<file path="src/rtl/uart_line_editor.sv">
// Command-line editor between the UART receive and transmit paths: buffers printable bytes,
// handles backspace, echoes edits and presents a completed line on carriage return.
module uart_line_editor #(
  parameter int MAX_LEN = 32,
  parameter int ADDR_W  = $clog2(MAX_LEN)
) (
  input  logic              CLK,
  input  logic              RST,
  input  logic [7:0]        RX_DAT,
  input  logic              RX_VALID,
  output logic [7:0]        TX_DAT,
  output logic              TX_SEND,
  input  logic              TX_READY,
  output logic              LINE_VALID,
  output logic [ADDR_W:0]   LINE_LEN,
  input  logic [ADDR_W-1:0] LINE_RD_ADDR,
  output logic [7:0]        LINE_RD_DAT,
  input  logic              LINE_ACK,
  output logic              OVERFLOW,
  output logic              RX_DROP
);

  // state | meaning
  // IDLE  | accepting received bytes, echo queue empty
  // SEND  | waiting for TX_READY, then send queue head
  // GUARD | one cycle while the transmitter drops READY
  // WAIT  | waiting for the transmitter to finish the byte
  // LINE  | completed line held until LINE_ACK
  typedef enum logic [2:0] {S_IDLE, S_SEND, S_GUARD, S_WAIT, S_LINE} state_t;

  localparam logic [ADDR_W:0] MAX_LEN_L = (ADDR_W+1)'(MAX_LEN);

  state_t          state_q, state_d;
  logic [ADDR_W:0] len_q, len_d;
  logic [7:0]      q0_q, q0_d, q1_q, q1_d, q2_q, q2_d;
  logic [1:0]      cnt_q, cnt_d;
  logic            pend_q, pend_d;
  logic [7:0]      tx_dat_q, tx_dat_d;
  logic            line_valid_q, line_valid_d;
  logic            ovf_q, ovf_d;
  logic            drop_q, drop_d;
  logic [7:0]      rd_dat_q, rd_dat_d;
  logic            wr_en;
  logic            tx_send;
  logic [7:0]      buf_mem [MAX_LEN];

  // Send fires in the same cycle READY is seen so the first echo leaves one cycle after RX.
  assign tx_send = (state_q == S_SEND) && TX_READY;

  always_comb begin
    state_d      = state_q;
    len_d        = len_q;
    q0_d         = q0_q;
    q1_d         = q1_q;
    q2_d         = q2_q;
    cnt_d        = cnt_q;
    pend_d       = pend_q;
    tx_dat_d     = tx_dat_q;
    line_valid_d = line_valid_q;
    ovf_d        = ovf_q;
    drop_d       = drop_q;
    wr_en        = 1'b0;
    rd_dat_d     = ({1'b0, LINE_RD_ADDR} < MAX_LEN_L) ? buf_mem[LINE_RD_ADDR] : 8'h00;

    if (RX_VALID && state_q != S_IDLE) drop_d = 1'b1;

    case (state_q)
      S_IDLE: begin
        if (RX_VALID) begin
          if (RX_DAT >= 8'h20 && RX_DAT <= 8'h7E) begin
            cnt_d   = 2'd1;
            state_d = S_SEND;
            if (len_q < MAX_LEN_L) begin
              wr_en = 1'b1;
              len_d = len_q + 1'b1;
              q0_d  = RX_DAT;
            end else begin
              ovf_d = 1'b1;
              q0_d  = 8'h07;
            end
          end else if (RX_DAT == 8'h08 || RX_DAT == 8'h7F) begin
            if (len_q != '0) begin
              len_d   = len_q - 1'b1;
              q0_d    = 8'h08;
              q1_d    = 8'h20;
              q2_d    = 8'h08;
              cnt_d   = 2'd3;
              state_d = S_SEND;
            end
          end else if (RX_DAT == 8'h0D) begin
            q0_d    = 8'h0D;
            q1_d    = 8'h0A;
            cnt_d   = 2'd2;
            pend_d  = 1'b1;
            state_d = S_SEND;
          end
        end
      end
      S_SEND: begin
        if (TX_READY) begin
          tx_dat_d = q0_q;
          q0_d     = q1_q;
          q1_d     = q2_q;
          q2_d     = 8'h00;
          cnt_d    = cnt_q - 1'b1;
          state_d  = S_GUARD;
        end
      end
      S_GUARD: state_d = S_WAIT;
      S_WAIT: begin
        if (TX_READY) begin
          if (cnt_q != 2'd0) begin
            state_d = S_SEND;
          end else if (pend_q) begin
            pend_d       = 1'b0;
            line_valid_d = 1'b1;
            state_d      = S_LINE;
          end else begin
            state_d = S_IDLE;
          end
        end
      end
      S_LINE: begin
        if (LINE_ACK) begin
          len_d        = '0;
          ovf_d        = 1'b0;
          drop_d       = 1'b0;
          line_valid_d = 1'b0;
          state_d      = S_IDLE;
        end
      end
      default: state_d = S_IDLE;
    endcase
  end

  always_ff @(posedge CLK or posedge RST) begin
    if (RST) begin
      state_q      <= S_IDLE;
      len_q        <= '0;
      q0_q         <= 8'h00;
      q1_q         <= 8'h00;
      q2_q         <= 8'h00;
      cnt_q        <= 2'd0;
      pend_q       <= 1'b0;
      tx_dat_q     <= 8'h00;
      line_valid_q <= 1'b0;
      ovf_q        <= 1'b0;
      drop_q       <= 1'b0;
      rd_dat_q     <= 8'h00;
    end else begin
      state_q      <= state_d;
      len_q        <= len_d;
      q0_q         <= q0_d;
      q1_q         <= q1_d;
      q2_q         <= q2_d;
      cnt_q        <= cnt_d;
      pend_q       <= pend_d;
      tx_dat_q     <= tx_dat_d;
      line_valid_q <= line_valid_d;
      ovf_q        <= ovf_d;
      drop_q       <= drop_d;
      rd_dat_q     <= rd_dat_d;
    end
  end

  // Line storage is deliberately left out of reset.
  always_ff @(posedge CLK) begin
    if (wr_en) buf_mem[len_q[ADDR_W-1:0]] <= RX_DAT;
  end

  assign TX_SEND     = tx_send;
  assign TX_DAT      = tx_send ? q0_q : tx_dat_q;
  assign LINE_VALID  = line_valid_q;
  assign LINE_LEN    = len_q;
  assign LINE_RD_DAT = rd_dat_q;
  assign OVERFLOW    = ovf_q;
  assign RX_DROP     = drop_q;

endmodule

</file>
<file path="config.mk">
export PLATFORM = asap7
export DESIGN_NAME = uart_line_editor
export DESIGN_NICKNAME = d
export VERILOG_FILES = /design/src/rtl/uart_line_editor.sv
export SDC_FILE = /design/constraint.sdc
export NUM_CORES = 1
export LEC_CHECK = 0
export BUFFER_PORTS_ARGS = -buffer_cell BUFx2_ASAP7_75t_R
export CAP_MARGIN = 20
export CORE_ASPECT_RATIO = 0.7
export CORE_MARGIN = 1
export CORE_UTILIZATION = 60
export CORNER = BC
export DETAILED_ROUTE_END_ITERATION = 8
export HOLD_SLACK_MARGIN = 15.0
export PLACE_DENSITY_LB_ADDON = 0.08
export SETUP_SLACK_MARGIN = 15.0
export SLEW_MARGIN = 5
export SYNTH_ARGS = -nofsm -noshare
export SYNTH_HDL_FRONTEND = slang
export SYNTH_SLANG_ARGS = --single-unit
</file>
<file path="constraint.sdc">
# times in ps, capacitances in fF
create_clock -name CLK -period 289 [get_ports CLK]
set_input_delay 28.9 -clock CLK [delete_from_list [all_inputs] [get_ports CLK]]
set_output_delay 28.9 -clock CLK [all_outputs]
set_load 5 [all_outputs]
</file>
### Word-level counts from Yosys, hierarchy flattened

Memories as Yosys holds them, arrays and structs flattened. A register that Yosys moved wholly into a read port is not among the register bits.
Index checks and enable logic that the tools add are counted.

* bits in writable memories: 256
* memory bits (read-only): 0
* input bits: 18
* word-level logic and storage cells: 137
* output and inout bits: 26
* latch bits: 0
* memories: 1
* flip-flop bits (word level): 47

* equal/unequal tests: 27
* reduce and logical (&&, ||, !) cells: 21
* multiplexer cells: 71
* bitwise operators: 0
* add/sub/neg operators: 3
* div/mod/pow operators: 0
* multiply operators: 0
* magnitude comparators: 3
* shift operators: 0

Memory list
* buf_mem: words 32, width 8, read ports 1, clocked after memory_dff 1, wr ports 1, RTL line 45 `logic [7:0] buf_mem [MAX_LEN];`

Operator list (number)
* 8-bit two-way mux: 18
* 8-bit case mux with 2 select lines: 3
* 6-bit two-way mux: 6
* 3-bit two-way mux: 10
* 2-bit != test, second input constant: 13
* 6-bit AND reduction: 4
* 1-bit two-way mux: 22
* 8-bit by 4-bit == test with 1-bit output, second input constant: 2
* 3-bit != test, second input constant: 5
* 3-bit case mux with 5 select lines: 1
* 5-bit AND reduction: 3
* 2-bit two-way mux: 6
* 6-bit case mux with 2 select lines: 1
* 2-bit nonzero test: 5
* 8-bit by 7-bit == test with 1-bit output, second input constant: 1
* 8-bit by 6-bit greater-or-equal comparator with 1-bit output, second input constant: 1
* 8-bit by 7-bit <= comparator with 1-bit output, second input constant: 1
* 4-bit != test, second input constant: 2
* 7-bit AND reduction: 1
* 6-bit by 1-bit adder with 6-bit output, second input constant: 1
* 3-bit by 2-bit == test with 1-bit output, second input constant: 2
* 6-bit < comparator, second input constant: 1
* 1-bit case mux with 2 select lines: 3
* 6-bit nonzero test: 1
* other kinds (10): 12

### Longest topological paths before layout

Gate-level depths: netlist of the first run.

* word-level depth: 7
* depth in mapped cells: 12
* depth with buffers taken out: 9

### Least setup slack after synthesis of the first run

Ideal clock, no wire load.

* path kind: reg2reg
* start: reg state_q[1]
* end: mem buf_mem[31][6]
* library setup time: 15.1 ps
* required time: 273.9 ps
* period minus slack after synthesis: 255.3 ps
* arrival time: 240.2 ps
* setup slack: 33.7 ps
* cell stages (with the launch flop): 10
* buffers on the path: 3
* cells stage by stage: DFFASRHQNx1 > NAND2x2 > OR4x1 > OR4x2 > BUFx6f > OR4x1 > BUFx6f > BUFx12f > NAND2x1 > OA21x2

* longest elaborated chain between the ends: 4

RTL lines
* start, declared: RTL line 33 `state_t state_q, state_d;`
* start signal, assigned: RTL line 151 `state_q <= state_d;`
* 3-bit zero test: RTL line 67 `case (state_q)`
* 1-bit two-way mux: RTL line 67
* 1-bit two-way mux: RTL line 168 `if (wr_en) buf_mem[len_q[ADDR_W-1:0]] <= RX_DAT;`
* 1-bit two-way mux (not written as such): RTL line 168
* end, declared: RTL line 45

Every way passes these cells.

### Worst setup path in the final report of the first run

* start: reg state_q[2]
* end: out TX_DAT[0]

* longest elaborated chain between the ends: 3

RTL lines
* 3-bit by 1-bit == test with 1-bit output: RTL line 48 `assign tx_send = (state_q == S_SEND) && TX_READY;`
* 1-bit logical AND: RTL line 48
* 8-bit two-way mux: RTL line 172 `assign TX_DAT = tx_send ? q0_q : tx_dat_q;`
* end, declared: RTL line 11 `output logic [7:0] TX_DAT,`

Every way passes these cells.

==> results of run 1 <==
-- layer usage --
layer / track usage / part of all wire / vias to the layer above
M1: - / - / 5588
M4: 0.0260 / 0.12 / 65
M6: 0 / 0 / 0
M7: 0 / 0 / -
M2: 0.328 / 0.43 / 7948
M5: 0.0129 / 0.014 / 0
M3: 0.208 / 0.43 / 916
-- kinds of logic (layout without fill, tap and decap cells) --
| kind of cell | after synthesis | count (layout) | synth area share |
|---|---|---|---|
| compound gates | 456 | 456 | 0.225 |
| xor+xnor | 4 | 4 | 0.00300 |
| fa+ha+maj | 1 | 1 | 0.000953 |
| buf+inv | 337 | 346 | 0.102 |
| simple gates | 598 | 599 | 0.247 |
| other cells | 2 | 42 | 0.000409 |
| flops | 297 | 297 | 0.421 |
-- stage by stage --
| stage | cells | power (mW) | setup slack (ps) | instance area, µm² |
|---|---|---|---|---|
| final | 1861 | 5.93 | 22.0 | 224 |
| after global routing | 1861 | 6.09 | 15.5 | 224 |
| after CTS | 1857 | 5.91 | 16.7 | 224 |
| after detailed placement | 1795 | 4.78 | 23.0 | 214 |
| after global placement | 1795 | 4.76 | 26.0 | 214 |
| after floorplan | 1735 | 4.54 | 33.7 | 216 |
-- layout by cell type (no fill, tap or decap), types with 12 or more instances in the layout --
| cell type | Yosys | layout |
|---|---|---|
| INVx1_ASAP7_75t_R | 178 | 177 |
| BUFx3_ASAP7_75t_R | 15 | 57 |
| BUFx16f_ASAP7_75t_R | 0 | 14 |
| DFFASRHQNx1_ASAP7_75t_R | 41 | 41 |
| BUFx2_ASAP7_75t_R | 112 | 71 |
| OR2x2_ASAP7_75t_R | 12 | 12 |
| AO21x1_ASAP7_75t_R | 103 | 103 |
| NAND2x1_ASAP7_75t_R | 311 | 310 |
| DFFHQNx1_ASAP7_75t_R | 256 | 256 |
| AND4x1_ASAP7_75t_R | 13 | 13 |
| AND2x2_ASAP7_75t_R | 40 | 40 |
| NOR2x1_ASAP7_75t_R | 84 | 84 |
| OA21x2_ASAP7_75t_R | 195 | 195 |
| OR3x1_ASAP7_75t_R | 87 | 87 |
| TIEHIx1_ASAP7_75t_R | 1 | 41 |
| AND3x1_ASAP7_75t_R | 32 | 31 |
| OA211x2_ASAP7_75t_R | 123 | 123 |
-- worst paths after layout --
check	cells past startpoint	slack, ps	to
min in group asynchronous	6	24	q0_q[4]
max in group asynchronous	6	225	pend_q
max reg2reg	9	23	buf_mem[31][4]
max	7	22	TX_DAT[0]
min reg2reg	1	37	tx_dat_q[2]
min	4	19	buf_mem[7][3]
-- worst max-delay path, delay by kind of cell (launching register included) --
kind            cells  cell delay [ps]
flops               1               49
buf+inv             3               58
compound gates      1               10
simple gates        3               52
-- state kept, by name, summed over array words and instances (netlist names), 2 cells and up --
signal,count
tx_dat_q,7
q0_q,7
LINE_LEN,6
LINE_RD_DAT,8
state_q,3
q1_q,3
cnt_q,2
buf_mem,256
-- layout make-up --
cell class              count  area, µm²  area share
clock buffers              22       5.80      0.0259
clock inverters             6      0.539     0.00241
inverters                 182       8.06      0.0360
multi-input cells        1060        102       0.456
flip-flops and latches    297       90.2       0.403
well taps                 116       3.38      0.0151
tie cells                  42       1.84     0.00820
repair buffers            136       12.0      0.0537
-- power breakdown --
part / leakage [nW] / total [mW] / internal [mW] / switching [mW]
Sequential: 39.2 / 2.71 / 2.36 / 0.350
Combinational: 97.3 / 2.09 / 1.11 / 0.976
Clock: 6.13 / 1.13 / 0.573 / 0.553
Total: 143 / 5.93 / 4.05 / 1.88
-- what timing repair did --
item | in CTS | in global routing
resized for setup | 5 | 4
hold buffers | 29 | 0
setup endpoints to repair | 7 | 31
setup buffers | 4 | 3
cloned | 1 | 1
endpoints found under the hold margin | 172 | 0
pin swaps | 0 | 1
==> flow_summary.rst, run 1 <==
.. list-table::
   :header-rows: 1

   * - Metric
     - Value
   * - Routed M2 length
     - 1.85 mm
   * - Worst-skew pair later-pin latency
     - 66 ps
   * - Register area share after synthesis
     - 0.421
   * - Minimum clock period
     - 267 ps
   * - Total I/O pin count
     - 44
   * - Std-Cell Core Area
     - 353 µm²
   * - Die span in y
     - 17.8 µm
   * - Clock edge transition at the registers on the reported setup and hold paths
     - 16 ps
   * - Wire length of the first global-routing pass
     - 6.67 mm
   * - Final Hold Viols
     - 0
   * - Launch point of the worst reg-to-reg path
     - state_q[0]
   * - Residual overflow from global routing
     - 0
   * - Die Outline Area
     - 438 µm²
   * - Sequence of cells on the critical path
     - BUFx3 > AND3x4 > NAND2x2 > INVx2 > AND2x2 > AOI21x1 > BUFx2
   * - Global-route total usage across every layer
     - 0.117
   * - Vias after detailed routing
     - 14517
   * - Tightest Pin Transition
     - 147 ps
   * - Routed Wire Length
     - 4.33 mm
   * - Average footprint of a synthesized cell
     - 0.126 µm²
   * - Startpoint class of the critical path
     - register
   * - Final RePlAce weighted congestion
     - 0.574
   * - Crit. Startpoint
     - state_q[2]
   * - Worst Min Path Start
     - RX_DAT[3]
   * - Share of flip-flops with an asynchronous set or reset
     - 0.138
   * - Detailed-routed wire length on M3
     - 1.88 mm
   * - Ranking of synthesized cells by instance count
     - NAND2x1_ASAP7_75t_R (311), DFFHQNx1_ASAP7_75t_R (256), OA21x2_ASAP7_75t_R (195)
   * - Final count of negative-setup-slack endpoints
     - 0
   * - Final #Nets
     - 1754
   * - Max-slew violation count
     - 0
   * - DIE WIDTH
     - 24.6 µm
   * - Layout Skew
     - 7.27 ps
   * - Slew margin rel.
     - 0.539
   * - Critical Path Fanout Max
     - 7
   * - RSZ-0062 raised after global routing
     - false
   * - Port-buffer cells
     - 42
   * - Library cell with the highest instance count after synthesis
     - NAND2x1_ASAP7_75t_R
   * - Worst min-delay path class
     - primary input to register
   * - Ranking of synthesized cells by area
     - DFFHQNx1_ASAP7_75t_R (35%), NAND2x1_ASAP7_75t_R (13%), OA21x2_ASAP7_75t_R (9.3%)
   * - Kind of critical path
     - register to output pin
   * - Crit. End Element
     - output pin
   * - Number of antenna-violating nets in the routed design
     - 0
   * - Placed wire-length estimate
     - 2.85 mm
   * - Post-Route Setup TNS
     - 0 ps
   * - Largest net degree at the start of global routing
     - 65
   * - Static leakage
     - 143 nW
   * - Initial Utilization
     - 0.607
   * - Required time of the critical path
     - 260 ps
   * - Power density over the cells
     - 26500 nW/µm²
   * - Status
     - finished, final reports clean
   * - IR Drop Worst-Case VDD
     - 10000 µV
   * - Max-cap violation count
     - 0
   * - Number of distinct library cell variants in the gate-level netlist after synthesis
     - 42
   * - Area growth from synthesis to final layout
     - 4.64%
   * - Clock root buffer master
     - BUFx8_ASAP7_75t_R
   * - Post-route fraction of the period consumed by the critical path
     - 0.924
   * - Master of the slowest instance on the critical path
     - DFFASRHQNx1_ASAP7_75t_R
   * - Length of routed M4 wiring
     - 539 µm
   * - Yosys synthesis warning count
     - 1
   * - Area leader, netlist
     - DFFHQNx1_ASAP7_75t_R
   * - Cts bufs inserted
     - 16
   * - H-Tree Depth
     - 1
   * - Vias in the first global route
     - 12317
   * - Synth top area share
     - 0.349
   * - Ys flop type
     - DFFHQNx1_ASAP7_75t_R
   * - Starting DRC count in detailed routing
     - 362
   * - Fmax
     - 3750 MHz
   * - Synthesized flop and latch total
     - 297
   * - Clock Sink Count
     - 297
   * - Fraction of final layout cells sized beyond drive strength 1
     - 0.317
   * - Final antenna diode count
     - 0
   * - Routed len/inst
     - 2.33 µm
   * - TritonCTS clock tree
     - built
   * - Detailed-router iteration count before antenna repair
     - 4
   * - Critical path's largest stage delay
     - 49 ps
   * - Final design utilization
     - 0.635
   * - Worst hold slack
     - 18.6 ps
   * - FP Rows
     - 58
   * - Synth Instances
     - 1695
   * - Routed vias/inst
     - 7.80
   * - Fill cells
     - 1829
   * - Post-synthesis instance area
     - 214 µm²
   * - Max clock buf depth
     - 3
   * - Worst endpoint data arrival time
     - 238 ps
   * - Remaining routing DRC violations
     - 0
Power figures use the tool's default switching activity.
==> inputs of run 2 (changes only) <==
--- a/config.mk
+++ b/config.mk
@@ -9,10 +9,11 @@
 export CAP_MARGIN = 20
 export CORE_ASPECT_RATIO = 0.7
 export CORE_MARGIN = 1
-export CORE_UTILIZATION = 60
+export CORE_UTILIZATION = 40
 export CORNER = BC
 export DETAILED_ROUTE_END_ITERATION = 8
-export HOLD_SLACK_MARGIN = 15.0
+export GPL_ROUTABILITY_DRIVEN = 0
+export HOLD_SLACK_MARGIN = 2.0
 export PLACE_DENSITY_LB_ADDON = 0.08
 export SETUP_SLACK_MARGIN = 15.0
 export SLEW_MARGIN = 5
==> flow_summary.rst, run 2 (synthesized netlist as in run 1, its figures left out) <==
.. list-table::
   :header-rows: 1

   * - Metric
     - Value
   * - Sequential share of power
     - 0.454
   * - Instance count along the most critical hold path
     - 3
   * - Wire length of the first global-routing pass
     - 7.32 mm
   * - Area growth from synthesis to final layout
     - 5.30%
   * - Die span in y
     - 21.4 µm
   * - Std-Cell Core Area
     - 529 µm²
   * - Fill cells
     - 2659
   * - Clock edge transition at the registers on the reported setup and hold paths
     - 18 ps
   * - Tightest Pin Transition
     - 101 ps
   * - Vias after detailed routing
     - 14429
   * - Internal power
     - 4.08 mW
   * - IR Drop Worst-Case VDD
     - 6880 µV
   * - H-Tree Depth
     - 1
   * - Worst-skew pair later-pin latency
     - 69 ps
   * - TritonCTS clock tree
     - built
   * - Detailed-router iteration count before antenna repair
     - 4
   * - Cell repeated most along the worst path
     - BUFx3_ASAP7_75t_R
   * - Setup slack, reg-to-reg
     - 21 ps
   * - Power density over the cells
     - 26500 nW/µm²
   * - Starting DRC count in detailed routing
     - 332
   * - Master of the slowest instance on the critical path
     - DFFASRHQNx1_ASAP7_75t_R
   * - Status
     - finished, final reports clean
   * - Worst min-delay path class
     - primary input to register
   * - Critical Path Fanout Max
     - 15
   * - Top library cells by usage in the layout, fill and taps aside
     - NAND2x1_ASAP7_75t_R (310), DFFHQNx1_ASAP7_75t_R (256), OA21x2_ASAP7_75t_R (195), INVx1_ASAP7_75t_R (177), OA211x2_ASAP7_75t_R (123)
   * - Port-buffer cells
     - 42
   * - Clock Power Share
     - 0.193
   * - Commonest non-fill, non-tap cell in the layout
     - NAND2x1_ASAP7_75t_R
   * - Max-slew violation count
     - 0
   * - Required time of the critical path
     - 347 ps
   * - Switching share of total power
     - 0.317
   * - Number of cell instances on the worst register-to-register path
     - 9
   * - FP Rows
     - 71
   * - Layout Skew
     - 8.53 ps
   * - Vias in the first global route
     - 12397
   * - Post-route fraction of the period consumed by the critical path
     - 0.927
   * - Routed Wire Length
     - 4.91 mm
   * - Max-cap violation count
     - 0
   * - Crit. Startpoint
     - state_q[1]
   * - Worst endpoint data arrival time
     - 326 ps
   * - Remaining routing DRC violations
     - 0
   * - Static leakage
     - 143 nW
   * - Clock root buffer master
     - BUFx8_ASAP7_75t_R
   * - Final design utilization
     - 0.426
   * - Placed wire-length estimate
     - 3.33 mm
   * - Routed len/inst
     - 2.56 µm
   * - Die Outline Area
     - 633 µm²
   * - Reg-to-reg critical path endpoint
     - buf_mem[13][5]
   * - Cts bufs inserted
     - 16
   * - Critical path's largest stage delay
     - 45 ps
   * - Routed vias/inst
     - 7.52
   * - RSZ-0062 raised after global routing
     - true
   * - Cell family contributing the most delay on the critical path
     - simple AND/OR/NAND/NOR gates
   * - Fraction of final layout cells sized beyond drive strength 1
     - 0.317
   * - Number of antenna-violating nets in the routed design
     - 0
   * - Worst setup path endpoint
     - buf_mem[13][5]
   * - Part of the power in combinational logic
     - 0.353
   * - Total I/O pin count
     - 44
   * - Minimum clock period
     - 268 ps
   * - Sequence of cells on the critical path
     - BUFx3 > NAND2x2 > OR4x1 > OR4x2 > BUFx4f > OR3x1 > BUFx3 > NAND2x1 > OA21x2
   * - Startpoint class of the critical path
     - register
   * - Final #Nets
     - 1749
   * - DIE WIDTH
     - 29.7 µm
   * - Final count of negative-setup-slack endpoints
     - 0
   * - Fmax
     - 3730 MHz
   * - Net switching component of the power
     - 1.89 mW
   * - Crit. End Element
     - register
   * - Worst path bufs/invs
     - 3
   * - PnR Total Power
     - 5.97 mW
   * - Clock Sink Count
     - 297
   * - Initial Utilization
     - 0.405
   * - Residual overflow from global routing
     - 0
   * - Final antenna diode count
     - 0
   * - Slew margin rel.
     - 0.685
   * - Launch point of the worst reg-to-reg path
     - state_q[1]
   * - Number of cells on the critical path
     - 9
   * - Max clock buf depth
     - 3
   * - Post-Route Setup TNS
     - 0 ps
   * - Final Hold Viols
     - 0
   * - Largest net degree at the start of global routing
     - 49
   * - Global-route total usage across every layer
     - 0.0921
   * - Kind of critical path
     - register to register
   * - Largest register FFs
     - 256
## run 2: cell count changes in the layout (fill, tap and decap cells not counted), moves of 2 or more
cell,before,now
INVx2_ASAP7_75t_R,4,2
BUFx2_ASAP7_75t_R,71,52
INVx5_ASAP7_75t_R,3,0
OR4x1_ASAP7_75t_R,9,7
BUFx6f_ASAP7_75t_R,7,11
BUFx3_ASAP7_75t_R,57,71
BUFx4f_ASAP7_75t_R,0,2
BUFx24_ASAP7_75t_R,2,0
## run 2: final cells by class
cell class,instances,area (µm²),share of cell area
multi-input cells,1059,102,0.453
flip-flops and latches,297,90.2,0.400
repair buffers,132,11.5,0.0512
inverters,182,8.08,0.0358
clock buffers,26,6.30,0.0279
well taps,178,5.19,0.0230
tie cells,42,1.84,0.00815
clock inverters,2,0.204,0.000905
## run 2: worst register-to-register path: stages (launching register included)
cell	delay, ps
DFFASRHQNx1_ASAP7_75t_R	45
BUFx3_ASAP7_75t_R	17
NAND2x2_ASAP7_75t_R	9
OR4x1_ASAP7_75t_R	33
OR4x2_ASAP7_75t_R	45
BUFx4f_ASAP7_75t_R	27
OR3x1_ASAP7_75t_R	25
BUFx3_ASAP7_75t_R	24
NAND2x1_ASAP7_75t_R	16
OA21x2_ASAP7_75t_R	17
## run 2: layer usage
metal | wire, µm | GRT usage | vias up
M1 | - | - | 5575
M2 | 2480 | 0.263 | 8200
M3 | 1990 | 0.156 | 581
M4 | 372 | 0.0235 | 73
M5 | 63 | 0.00845 | 0
M6 | 0 | 0 | 0
M7 | 0 | 0 | -
## run 2: how the worst min path moves through the flow
stage / slack (ps) / startpoint / end
after global placement: 37 / tx_dat_q[1] / tx_dat_q[1]
after CTS: 3 / RX_DAT[3] / buf_mem[11][3]
after global routing: 2 / RX_DAT[3] / buf_mem[8][3]
after detailed placement: 37 / buf_mem[4][7] / buf_mem[4][7]
final: 4 / RX_DAT[3] / buf_mem[11][3]
after floorplan: 36 / buf_mem[20][7] / buf_mem[20][7]
## run 2: stage by stage
step	std cells	area, µm²	setup slack, ps	hold slack [ps]
after floorplan	1735	216	33.7	35.7
after global placement	1871	217	20.8	37.2
after detailed placement	1871	217	17.4	37.2
after CTS	1917	225	16.2	3.15
after global routing	1918	225	14.0	2.26
final	1918	225	21.0	4.30
## run 2: power by group through the flow
stage | Sequential (mW) | Combinational, mW | Clock (mW)
finish | 2.71 | 2.11 | 1.16
global route | 2.74 | 2.20 | 1.22
CTS | 2.72 | 2.10 | 1.17
detailed placement | 2.77 | 2.04 | 0
global placement | 2.77 | 2.04 | 0
floorplan | 2.73 | 1.81 | 0
## run 2: timing repair
| action | 4_1_cts | 5_1_grt |
|---|---|---|
| gates resized for setup | 5 | 11 |
| cloned | 1 | 0 |
| setup buffers | 6 | 1 |
| hold buffers | 11 | 0 |
| setup endpoints to repair | 7 | 46 |
| hold endpoints to repair | 27 | 0 |
| pin swaps | 2 | 2 |
==> inputs of run 3 (changes only) <==
--- a/config.mk
+++ b/config.mk
@@ -5,6 +5,7 @@
 export SDC_FILE = /design/constraint.sdc
 export NUM_CORES = 1
 export LEC_CHECK = 0
+export ABC_AREA = 1
 export BUFFER_PORTS_ARGS = -buffer_cell BUFx2_ASAP7_75t_R
 export CAP_MARGIN = 20
 export CORE_ASPECT_RATIO = 0.7
==> flow_summary.rst, run 3 <==
.. list-table::
   :header-rows: 1

   * - Metric
     - Value
   * - Number of antenna-violating nets in the routed design
     - 0
   * - Commonest non-fill, non-tap cell in the layout
     - AO21x1_ASAP7_75t_R
   * - Dpl ws
     - 31.6 ps
   * - Initial Utilization
     - 0.404
   * - Power density over the cells
     - 23500 nW/µm²
   * - RSZ-0062 raised after global routing
     - false
   * - Fraction of final layout cells sized beyond drive strength 1
     - 0.199
   * - Vias in the first global route
     - 12772
   * - Largest register FFs
     - 256
   * - Register area share after synthesis
     - 0.411
   * - Number of distinct library cell variants in the gate-level netlist after synthesis
     - 35
   * - Routed vias/inst
     - 7.44
   * - Starting DRC count in detailed routing
     - 275
   * - Cts bufs inserted
     - 17
   * - Critical path's largest stage delay
     - 53 ps
   * - Startpoint class of the critical path
     - register
   * - Synth top area share
     - 0.340
   * - Master of the slowest instance on the critical path
     - DFFASRHQNx1_ASAP7_75t_R
   * - GR Util M2
     - 0.283
   * - Critical Path Fanout Max
     - 8
   * - Routed Wire Length
     - 5.47 mm
   * - TritonCTS clock tree
     - built
   * - Worst min-delay path class
     - primary input to register
   * - Layout Skew
     - 7.48 ps
   * - Residual overflow from global routing
     - 0
   * - Minimum clock period
     - 256 ps
   * - Final count of negative-setup-slack endpoints
     - 0
   * - Slew margin rel.
     - 0.624
   * - Area of combinational cells with multiple inputs
     - 109 µm²
   * - Synthesized flop and latch total
     - 297
   * - Port-buffer cells
     - 42
   * - Top library cells by usage in the layout, fill and taps aside
     - AO21x1_ASAP7_75t_R (317), DFFHQNx1_ASAP7_75t_R (256), INVx1_ASAP7_75t_R (213), NOR2x1_ASAP7_75t_R (208), OAI21x1_ASAP7_75t_R (161)
   * - IR Drop Worst-Case VDD
     - 6070 µV
   * - Worst-skew pair later-pin latency
     - 68 ps
   * - Final Worst Setup Slack
     - 33.2 ps
   * - Average footprint of a synthesized cell
     - 0.125 µm²
   * - Std-Cell Core Area
     - 543 µm²
   * - Ranking of synthesized cells by instance count
     - AO21x1_ASAP7_75t_R (317), DFFHQNx1_ASAP7_75t_R (256), INVx1_ASAP7_75t_R (217)
   * - Post-Route Setup TNS
     - 0 ps
   * - Final Hold Viols
     - 0
   * - Routed len/inst
     - 2.72 µm
   * - DIE WIDTH
     - 30.0 µm
   * - Worst endpoint data arrival time
     - 227 ps
   * - Instance count along the most critical hold path
     - 3
   * - Top Usage Layer GRT
     - M2
   * - Remaining routing DRC violations
     - 0
   * - Area growth from synthesis to final layout
     - 6.94%
   * - H-Tree Depth
     - 1
   * - Sequential cell area in the final layout
     - 90.2 µm²
   * - Fill cells
     - 2822
   * - GR Layer Usage M3
     - 0.182
   * - Max clock buf depth
     - 3
   * - Die Outline Area
     - 648 µm²
   * - Status
     - finished, final reports clean
   * - Ys flop type
     - DFFHQNx1_ASAP7_75t_R
   * - Wire length of the first global-routing pass
     - 7.98 mm
   * - Max-slew violation count
     - 0
   * - Required time of the critical path
     - 260 ps
   * - Clock edge transition at the registers on the reported setup and hold paths
     - 16 ps
   * - Library cell with the highest instance count after synthesis
     - AO21x1_ASAP7_75t_R
   * - Ranking of synthesized cells by area
     - DFFHQNx1_ASAP7_75t_R (34%), AO21x1_ASAP7_75t_R (13%), OAI21x1_ASAP7_75t_R (8.6%)
   * - Tightest Pin Transition
     - 120 ps
   * - Die span in y
     - 21.6 µm
   * - Global-route total usage across every layer
     - 0.101
   * - Post-route fraction of the period consumed by the critical path
     - 0.885
   * - Kind of critical path
     - register to output pin
   * - Area leader, netlist
     - DFFHQNx1_ASAP7_75t_R
   * - Total I/O pin count
     - 44
   * - Number of cell instances on the worst register-to-register path
     - 8
   * - Max-cap violation count
     - 0
   * - Largest net degree at the start of global routing
     - 69
   * - Clock Sink Count
     - 297
   * - Final #Nets
     - 1838
   * - Yosys synthesis warning count
     - 1
   * - Static leakage
     - 140 nW
   * - Sequence of cells on the critical path
     - AND2x2 > AND3x1 > INVx2 > OAI21x1 > BUFx2
   * - Share of flip-flops with an asynchronous set or reset
     - 0.138
   * - Vias after detailed routing
     - 14955
   * - Final antenna diode count
     - 0
   * - Detailed-router iteration count before antenna repair
     - 4
   * - Placed wire-length estimate
     - 3.72 mm
   * - Synth Instances
     - 1757
   * - Post-synthesis instance area
     - 219 µm²
   * - Fmax
     - 3910 MHz
   * - FP Rows
     - 72
   * - Crit. End Element
     - output pin
   * - GR Util M4
     - 0.0190
   * - Clock root buffer master
     - BUFx8_ASAP7_75t_R
==> run 3: changes by cell type after synthesis, sizes merged, moves of 35 or more <==
| cell | previous run | this run |
|---|---|---|
| BUF | 155 | 120 |
| OA211 | 123 | 0 |
| NAND2 | 312 | 155 |
| INV | 182 | 227 |
| OR3 | 87 | 0 |
| OA21 | 195 | 118 |
| AO21 | 103 | 317 |
| OAI21 | 5 | 161 |
| NOR2 | 84 | 210 |
==> run 3: layout make-up <==
type,count,share of cell area
clock inverter,4,0.00162
multi-input combinational,1111,0.466
clock buffer,24,0.0282
inverter,227,0.0434
timing repair buffer,123,0.0454
tie,42,0.00783
sequential,297,0.384
tap,181,0.0225
==> run 3: worst max-delay path: cells and delay by family (launching register included) <==
kind                   cells  cell delay [ps]
AO/OA/AOI/OAI              1               15
buffers and inverters      2               40
AND/OR/NAND/NOR            2               45
flip-flops                 1               53
==> run 3: cell families after synthesis <==
logic type / share of synthesized area
simple gates: 0.188
fa+ha+maj: 0.000931
compound gates: 0.305
other cells: 0.000399
xor+xnor: 0.00439
buf+inv: 0.0897
flops: 0.411
==> run 3: final timing paths <==
check	from	endpoint	slack (ps)
max in group asynchronous	RST	LINE_LEN[3]	238
min reg2reg	buf_mem[0][7]	buf_mem[0][7]	33
max	state_q[1]	TX_DAT[4]	33
max reg2reg	state_q[1]	buf_mem[27][1]	34
min in group asynchronous	RST	tx_dat_q[6]	12
min	RX_DAT[4]	buf_mem[8][4]	6
==> run 3: stage by stage <==
step                cell area (µm²)  hold WS [ps]  utilization  power [mW]  instances
floorplan                       221          24.2            -        4.02       1797
global placement                226          33.7        0.416        4.31       1961
detailed placement              226          33.3        0.416        4.31       1961
CTS                             234          2.80        0.432        5.53       2007
global route                    235          2.43        0.432        5.67       2009
finish                          235          5.96        0.432        5.52       2009
==> run 3: where the power goes <==
part	switching (mW)	internal [mW]
Sequential	0.223	2.17
Combinational	1.11	0.790
Clock	0.575	0.657
Total	1.90	3.62
==> run 3: layer usage <==
metal / vias up / wire (µm)
M7: - / 0
M6: 0 / 0
M5: 0 / 79
M1: 5738 / -
M4: 69 / 393
M2: 8439 / 2640
M3: 709 / 2360
==> run 3: repair_timing <==
item	CTS	global route
setup endpoints to repair	7	7
hold endpoints to repair	70	0
setup buffers	1	2
resized for setup	1	3
hold buffers	17	0
